`config.mk`:
```
export PLATFORM = ihp-sg13g2
export DESIGN_NAME = alu_issue
export DESIGN_NICKNAME = d
export VERILOG_FILES = /design/src/rtl/alu_issue.sv
export SDC_FILE = /design/constraint.sdc
export NUM_CORES = 1
export LEC_CHECK = 0
export ABC_AREA = 1
export BUFFER_PORTS_ARGS = -buffer_cell sg13g2_buf_2
export CORE_ASPECT_RATIO = 1.75
export CORE_MARGIN = 24
export CORE_UTILIZATION = 35
export CTS_CLUSTER_DIAMETER = 80
export DETAILED_ROUTE_END_ITERATION = 12
export PLACE_DENSITY = 0.7
export SLEW_MARGIN = 25
export SYNTH_ARGS = -nofsm -noshare
export SYNTH_HDL_FRONTEND = slang
export SYNTH_SLANG_ARGS = --single-unit
export TNS_END_PERCENT = 20
```
`constraint.sdc`:
```
create_clock -name clk -period 1.1 [get_ports clk]
set_clock_uncertainty 0.1 [all_clocks]
set_input_delay 0.11 -clock clk [delete_from_list [all_inputs] [get_ports clk]]
set_output_delay 0.11 -clock clk [all_outputs]
set_load 0.1 [all_outputs]
```
`src/rtl/alu_issue.sv`:
```
// alu_issue: decodes OP/OP-IMM/LUI/AUIPC into ALU controls and operands,
// issued through a registered two-entry elastic buffer.
module alu_issue #(
  parameter int XLEN = 32
) (
  input  logic            clk,
  input  logic            reset,
  input  logic            in_valid,
  output logic            in_ready,
  input  logic [31:0]     instr,
  input  logic [XLEN-1:0] pc,
  input  logic [XLEN-1:0] rs1_data,
  input  logic [XLEN-1:0] rs2_data,
  output logic            out_valid,
  input  logic            out_ready,
  output logic [2:0]      funct3,
  output logic [6:0]      funct7,
  output logic [XLEN-1:0] operand_1,
  output logic [XLEN-1:0] operand_2,
  output logic [4:0]      rd,
  output logic            illegal
);

  typedef struct packed {
    logic [2:0]      f3;
    logic [6:0]      f7;
    logic [XLEN-1:0] op1;
    logic [XLEN-1:0] op2;
    logic [4:0]      rd;
    logic            ill;
  } entry_t;

  typedef enum logic [1:0] {
    EMPTY,
    ONE,
    TWO
  } state_t;

  localparam logic [6:0] OPC_OP    = 7'b0110011;
  localparam logic [6:0] OPC_IMM   = 7'b0010011;
  localparam logic [6:0] OPC_LUI   = 7'b0110111;
  localparam logic [6:0] OPC_AUIPC = 7'b0010111;
  localparam logic [6:0] F7_ALT    = 7'b0100000;

  state_t          state;
  state_t          state_n;
  entry_t          dec;
  entry_t          out_q;
  entry_t          skid_q;
  logic            accept;
  logic            drain;
  logic            legal;
  logic [6:0]      opcode;
  logic [6:0]      f7_raw;
  logic [2:0]      f3_raw;
  logic [6:0]      sh_hi;
  logic [XLEN-1:0] imm_i;
  logic [XLEN-1:0] imm_u;
  logic [XLEN-1:0] shamt;
  logic            unused_rs1_field;

  assign opcode = instr[6:0];
  assign f3_raw = instr[14:12];
  assign f7_raw = instr[31:25];
  assign imm_i  = XLEN'($signed(instr[31:20]));
  assign imm_u  = XLEN'($signed({instr[31:12], 12'b0}));
  assign unused_rs1_field = ^instr[19:15];

  // sh_hi holds the bits above shamt, aligned so bit 5 is instr[30]
  if (XLEN == 64) begin : g_sh64
    assign shamt = XLEN'(instr[25:20]);
    assign sh_hi = {instr[31:26], 1'b0};
  end else begin : g_sh32
    assign shamt = XLEN'(instr[24:20]);
    assign sh_hi = instr[31:25];
  end

  always_comb begin
    dec   = '0;
    legal = 1'b0;
    unique case (1'b1)
      opcode == OPC_OP: begin
        dec.op1 = rs1_data;
        dec.op2 = rs2_data;
        dec.f3  = f3_raw;
        dec.f7  = f7_raw;
        legal   = (f7_raw == 7'b0) ||
                  (f7_raw == F7_ALT &&
                   (f3_raw == 3'b000 || f3_raw == 3'b101));
      end
      opcode == OPC_IMM: begin
        dec.op1 = rs1_data;
        dec.f3  = f3_raw;
        unique case (f3_raw)
          3'b001: begin
            dec.op2 = shamt;
            legal   = sh_hi == 7'b0;
          end
          3'b101: begin
            dec.op2 = shamt;
            dec.f7  = instr[30] ? F7_ALT : 7'b0;
            legal   = (sh_hi & ~F7_ALT) == 7'b0;
          end
          default: begin
            dec.op2 = imm_i;
            legal   = 1'b1;
          end
        endcase
      end
      opcode == OPC_LUI: begin
        dec.op2 = imm_u;
        legal   = 1'b1;
      end
      opcode == OPC_AUIPC: begin
        dec.op1 = pc;
        dec.op2 = imm_u;
        legal   = 1'b1;
      end
      default: legal = 1'b0;
    endcase
    if (legal) begin
      dec.rd = instr[11:7];
    end else begin
      dec     = '0;
      dec.ill = 1'b1;
    end
  end

  assign out_valid = state != EMPTY;
  assign accept    = in_valid && in_ready;
  assign drain     = out_valid && out_ready;

  always_comb begin
    state_n = state;
    unique case (state)
      EMPTY: if (accept) state_n = ONE;
      ONE: begin
        if (accept && !drain) state_n = TWO;
        else if (drain && !accept) state_n = EMPTY;
      end
      TWO: if (drain) state_n = ONE;
      default: state_n = EMPTY;
    endcase
  end

  always_ff @(posedge clk) begin
    if (reset) begin
      state    <= EMPTY;
      in_ready <= 1'b1;
    end else begin
      state    <= state_n;
      in_ready <= state_n != TWO;
    end
  end

  always_ff @(posedge clk) begin
    if (reset) begin
      out_q  <= '0;
      skid_q <= '0;
    end else if (state == TWO) begin
      if (drain) out_q <= skid_q;
    end else if (accept) begin
      if (state == EMPTY || drain) out_q <= dec;
      else skid_q <= dec;
    end
  end

  assign funct3    = out_q.f3;
  assign funct7    = out_q.f7;
  assign operand_1 = out_q.op1;
  assign operand_2 = out_q.op2;
  assign rd        = out_q.rd;
  assign illegal   = out_q.ill;

endmodule

```
==> flow_summary.json, run 1 <==
{
  "slew_headroom": 0.9019,
  "drt-pass1-iter-count": 4,
  "maxCapViolations": 0,
  "cts_root_buf": "buf_16",
  "p_per_area_mw_per_mm2": 739.7,
  "ys.flop_type": "dfrbpq_1",
  "vias_per_cell": 5.451,
  "path_class": "reg -> reg",
  "synth_compound_area_frac": 0.2482,
  "syn_to_final_growth_pct": 62.22,
  "rr_endpoint": "operand_1[30]",
  "core_region_area_mm2": 0.04525,
  "synth_area_leaders": "dfrbpq_1, o21ai_1, a21oi_1",
  "critical_path.endpoint": "operand_1[30]",
  "startpoint_type": "register",
  "min-delay-start": "rs1_data[13]",
  "cp.arrival_ns": 1.28,
  "synthSimpleGateAreaFrac": 0.1908,
  "cp_cell_sequence": "inv_2 > nand2_2 > nand2_2 > inv_2 > a21oi_2 > buf_8 > buf_16 > buf_16 > buf_8 > o21ai_1 > a21oi_1",
  "final_cells": 1691,
  "ant_nets": 0,
  "muxShareOfSynthArea": 0,
  "path_clk_slew_ns": 0.02,
  "layout_setup_ws_ns": -0.1295,
  "max_stage_delay_ns": 0.20,
  "clock_latency_ns": 0.29,
  "crit_path_end_kind": "register",
  "drv_slew": 0,
  "fmax_ghz": 0.8134,
  "min_path_type": "in -> reg",
  "cts_max_path_buffers": 3,
  "placementRows": 74,
  "cts_buffers": 49,
  "syn_avg_cell_area_um2": 15.42,
  "rsz0062_at_grt": "true",
  "r2r_setup_slack_ns": -0.13,
  "io_buffer_count": 213,
  "die-height_um": 331.3,
  "synth_xor_area_frac": 0,
  "post-route-min-period_ns": 1.229,
  "taps": 0,
  "vias": 9217,
  "cp.required_ns": 1.15,
  "drive_above_1_share": 0.3980,
  "layout_common_cells": "buf_2, o21ai_1, tiehi, dfrbpq_1, a21oi_1",
  "die-width_um": 209.9,
  "fin_nets": 1816,
  "ioPinCount": 214,
  "setup_viol": 109,
  "netlist.area_leader.share": 0.4639,
  "first_global_vias": 9431,
  "initial_utilization": 0.3547,
  "synth_seq_cells": 152,
  "wl_um": 45840,
  "grt_first_pass_wirelength_um": 68160,
  "diodes": 0,
  "setup_tns_ns": -4.399,
  "drt-initial-drc-count": 475,
  "tightest_slew_ns": 0.2459,
  "dp_hpwl_um": 35390,
  "vdd_ir_drop_max_uv": 23450,
  "violations": "fanout limit, setup timing",
  "synth-seq-area-share": 0.4639,
  "ys_warn_count": 1,
  "critPathSlowestCell": "dfrbpq_2",
  "routabilityCongestion": 0.5586,
  "synth_area_mm2": 0.01605,
  "worstPathMaxFanout": 6,
  "drv_fanout": 1,
  "clock-sinks": 152,
  "grt_start_max_net_pins": 17,
  "final_common_cell": "buf_2",
  "htree_num_levels": 5,
  "synth_comb_area_leader": "compound AO/OA/AOI/OAI gates",
  "wl_per_cell_um": 27.11,
  "place_inst": 1541,
  "drc": 0,
  "synthCells": 1041,
  "outcome": "finished with violations",
  "grt_usage": 0.08570,
  "reg2regPathDepth": 11,
  "crit_start": "state[0]",
  "cts_tree": "built",
  "antenna_found_initial": 0,
  "yosysTopAreaCell": "dfrbpq_1",
  "leakage_nw": 1467,
  "timing.final.crit_share": 1.118,
  "power_w": 0.01926,
  "ys_types": 27,
  "reg2reg_from": "state[0]",
  "dieArea_mm2": 0.06953,
  "hold_violations": 0,
  "grt_overflow": 0
}
==> kinds of logic (layout without fill, tap and decap cells) <==
| kind of cell | after synthesis | count (layout) |
|---|---|---|
| compound gates | 408 | 408 |
| buf+inv | 148 | 647 |
| flops | 152 | 152 |
| other cells | 1 | 152 |
| simple gates | 332 | 332 |
==> synth_stat cells (all sizes together) (3+ instances only) <==
master,n
a21oi,225
buf,101
dfrbpq,152
inv,47
nand2,188
nand2b,4
nand3,77
nand3b,3
nor2,38
nor2b,17
nor3,3
o21ai,182
==> worst min path at each step <==
stage | cells past startpoint | slack [ns] | to
after global routing | 5 | 0.004 | skid_q[35]
after CTS | 4 | -0.04 | state[0]
final | 5 | 0.02 | operand_1[13]
after detailed placement | 2 | 0.15 | state[0]
after floorplan | 1 | 0.07 | state[0]
after global placement | 2 | 0.15 | state[0]
==> stage by stage <==
step	utilization	setup slack, ns	hold WS (ns)	cell area, um^2
final	0.5754	-0.1295	0.02118	26040
after global routing	0.5754	-0.1870	0.004074	26040
after CTS	0.5572	-0.07849	-0.04217	25210
after detailed placement	0.4650	-0.3864	0.1528	21040
after global placement	0.4644	-0.3835	0.1492	21010
after floorplan	-	-0.1708	0.06573	17270
==> where the power goes <==
group / total [W] / switching [W] / internal [W]
clock network: 0.00883 / 0.00235 / 0.00648
registers: 0.00798 / 0.000115 / 0.00786
logic: 0.00245 / 0.00144 / 0.00101
total: 0.0193 / 0.00390 / 0.0154
==> per-layer routing <==
metal	wire, um	vias to the layer above	global-route usage	share of wire
Metal2	26700	4158	0.2320	0.58
Metal3	17030	238	0.1149	0.37
Metal5	4	-	0	0.000087
Metal1	-	4819	-	-
Metal4	2098	2	0.009413	0.046
==> registers in the layout, summed over array words and instances, names as in the netlist <==
| register | count |
|---|---|
| state | 2 |
| skid_q | 74 |
| illegal | 1 |
| operand_2 | 32 |
| rd | 5 |
| operand_1 | 32 |
| funct7 | 2 |
| in_ready | 1 |
| funct3 | 3 |
==> what timing repair did <==
action	in CTS	in global routing
setup endpoints to repair	138	149
pin swaps	20	30
endpoints found under the hold margin	82	1
resized for setup	99	68
setup buffers	12	14
hold buffers	66	1
==> critical path: cells and delay by family, from the launching register on <==
kind                   cells  cell delay, ns
DFF                        1            0.20
and+or+nand+nor            2            0.09
AOI/OAI and AO/OA          3            0.28
buffers and inverters      6            0.42
==> cell type report <==
type | instances | area, um^2
fillers | 2366 | 19210
tie cells | 152 | 1103
multi-input cells | 740 | 7350
flip-flops and latches | 152 | 7452
repair buffers | 542 | 7559
clock buffers | 50 | 2230
inverters | 47 | 299.4
clock inverters | 8 | 43.55
Note: power is estimated with default switching activity, not from simulation.
==> run 2, diff against run 1 <==
- ABC_AREA: 1 -> not set
- CTS_CLUSTER_SIZE: not set -> 5
- PLACE_DENSITY: 0.7 -> 0.71
- clock period: 1.1 -> 1 ns (I/O delays scaled with it)
==> flow_summary.json, run 2 <==
{
  "first_global_vias": 9362,
  "worstPathMaxFanout": 7,
  "rsz0062_at_grt": "true",
  "vias": 9481,
  "synth_seq_cells": 152,
  "antenna_found_initial": 0,
  "critPathSlowestCell": "dfrbpq_2",
  "vias_per_cell": 5.838,
  "worst-path-stages": 8,
  "grt_start_max_net_pins": 17,
  "min_path_type": "in -> reg",
  "crit_buf_inv": 3,
  "synth.most_common_cell": "dfrbpq_1",
  "yosysTopAreaCell": "dfrbpq_1",
  "wl_um": 47090,
  "cts_max_path_buffers": 3,
  "grt_overflow": 0,
  "cp_cell_sequence": "buf_8 > nor2_2 > a22oi_1 > and2_2 > buf_8 > buf_2 > a21oi_1 > nor3_1",
  "path_class": "reg -> reg",
  "dieArea_mm2": 0.06494,
  "ys_warn_count": 1,
  "rr_endpoint": "operand_1[16]",
  "ant_nets": 0,
  "synth_area_mm2": 0.01475,
  "drt-initial-drc-count": 760,
  "cts_tree": "built",
  "fmax_ghz": 0.7703,
  "startpoint_type": "register",
  "final_common_cell": "buf_2",
  "core_region_area_mm2": 0.04161,
  "cp.arrival_ns": 1.43,
  "ioPinCount": 214,
  "tightest_slew_ns": 0.2891,
  "hold_violations": 0,
  "post-route-min-period_ns": 1.298,
  "leakage_nw": 1314,
  "routabilityCongestion": 0.5797,
  "drv_slew": 0,
  "p_per_area_mw_per_mm2": 774.4,
  "cts_buffers": 49,
  "drt-pass1-iter-count": 5,
  "synth-seq-area-share": 0.5049,
  "setup_tns_ns": -31.25,
  "fin_nets": 1750,
  "largest_reg_flops": 74,
  "path_clk_slew_ns": 0.03,
  "power_w": 0.01916,
  "grt_first_pass_wirelength_um": 69070,
  "taps": 0,
  "setup_viol": 156,
  "slew_headroom": 0.8847,
  "die-height_um": 319.6,
  "timing.final.crit_share": 1.298,
  "synth_area_leaders": "dfrbpq_1, a21oi_1, o21ai_1",
  "crit_start": "state[0]",
  "critical_path.endpoint": "operand_1[16]",
  "final_cells": 1624,
  "netlist.area_leader.share": 0.5049,
  "place_inst": 1436,
  "clock_latency_ns": 0.37,
  "max_stage_delay_ns": 0.19,
  "synthCells": 945,
  "ys.flop_type": "dfrbpq_1",
  "maxCapViolations": 0,
  "htree_num_levels": 5,
  "syn_avg_cell_area_um2": 15.61,
  "cp_top_family": "simple AND/OR/NAND/NOR gates",
  "clock-sinks": 152,
  "regMostFlops": "skid_q",
  "diodes": 0,
  "cp.required_ns": 1.13,
  "ys_types": 30,
  "holdWs_ns": 0.01384,
  "layout_setup_ws_ns": -0.2982,
  "die-width_um": 203.2,
  "io_buffer_count": 213,
  "outcome": "finished with violations",
  "cpMostUsedCell": "buf_8",
  "grt_usage": 0.09353,
  "synthTopCellsByCount": "dfrbpq_1, a21oi_1, o21ai_1",
  "r2r_setup_slack_ns": -0.30,
  "syn_to_final_growth_pct": 67.76,
  "wl_per_cell_um": 29.00,
  "crit_path_end_kind": "register",
  "dp_hpwl_um": 34090,
  "violations": "fanout limit, setup timing",
  "layout_common_cells": "buf_2, tiehi, dfrbpq_1, buf_8, dlygate4sd3_1",
  "reg2regPathDepth": 8,
  "reg2reg_from": "state[0]",
  "placementRows": 71,
  "drive_above_1_share": 0.2789,
  "drv_fanout": 1,
  "cts_root_buf": "buf_8",
  "vdd_ir_drop_max_uv": 24000,
  "drc": 0,
  "initial_utilization": 0.3545
}
## run 2: changes by cell type in the layout (fill, tap and decap cells not counted), moves of 65 or more
cell	before	now
a21oi_2	102	14
buf_2	250	180
a22oi_1	0	79
nand2_2	117	3
o21ai_1	182	108
nand3_1	77	12
## run 2: power by group
group	switching (W)	internal, W	total, W
combinational	0.00198	0.00151	0.00349
clock	0.00219	0.00477	0.00696
sequential	0.000145	0.00857	0.00871
total	0.00432	0.0148	0.0192
## run 2: through the flow
stage,utilization,area [um^2],worst slack [ns]
after floorplan,-,15870,-0.4425
after global placement,0.4711,19600,-0.3730
after detailed placement,0.4711,19600,-0.4245
after CTS,0.5752,23930,-0.2549
after global routing,0.5947,24750,-0.3997
final,0.5947,24750,-0.2982
## run 2: final cells by class
cell class              instances  area (um^2)
tie cells                     152         1103
clock inverters                 8        43.55
inverters                      85        464.5
fillers                      2056        16860
multi-input cells             604         6044
clock buffers                  49         1504
flip-flops and latches        152         7455
repair buffers                574         8132
## run 2: kinds of logic (layout without fill, tap and decap cells)
logic type / after synthesis / after routing / synth area share
other: 1 / 152 / 0.0004921
flip-flops: 152 / 152 / 0.5049
AND/OR/NAND/NOR: 242 / 242 / 0.1425
AO/OA/AOI/OAI: 362 / 362 / 0.2534
buffers and inverters: 188 / 716 / 0.09879
## run 2: metal layers
layer	routed length, um	global-route usage	up-vias
Metal5	0	0	-
Metal4	2924	0.005451	2
Metal3	18700	0.1328	440
Metal2	25460	0.2492	4328
Metal1	-	-	4711
## run 2: worst register-to-register path: stages, from the launching register on
cell and delay (ns):
dfrbpq_2 0.19, buf_8 0.07, nor2_2 0.03, a22oi_1 0.15, and2_2 0.19, buf_8 0.12, buf_2 0.09, a21oi_1 0.07
nor3_1 0.14
## run 2: how the worst min path moves through the flow
stage / slack, ns / depth (start not counted) / endpoint / startpoint
floorplan: 0.11 / 2 / funct3[1] / instr[13]
global placement: 0.17 / 2 / skid_q[52] / skid_q[52]
detailed placement: 0.18 / 2 / skid_q[40] / skid_q[40]
CTS: -0.01 / 6 / state[0] / out_ready
global route: 0.02 / 5 / operand_2[30] / instr[30]
finish: 0.01 / 4 / skid_q[17] / instr[31]
## run 2: timing repair
item	4_1_cts	5_1_grt
pin swaps	61	38
gates resized for setup	134	96
hold buffers	112	0
endpoints found under the setup margin	226	207
setup buffers	10	10
endpoints found under the hold margin	121	0
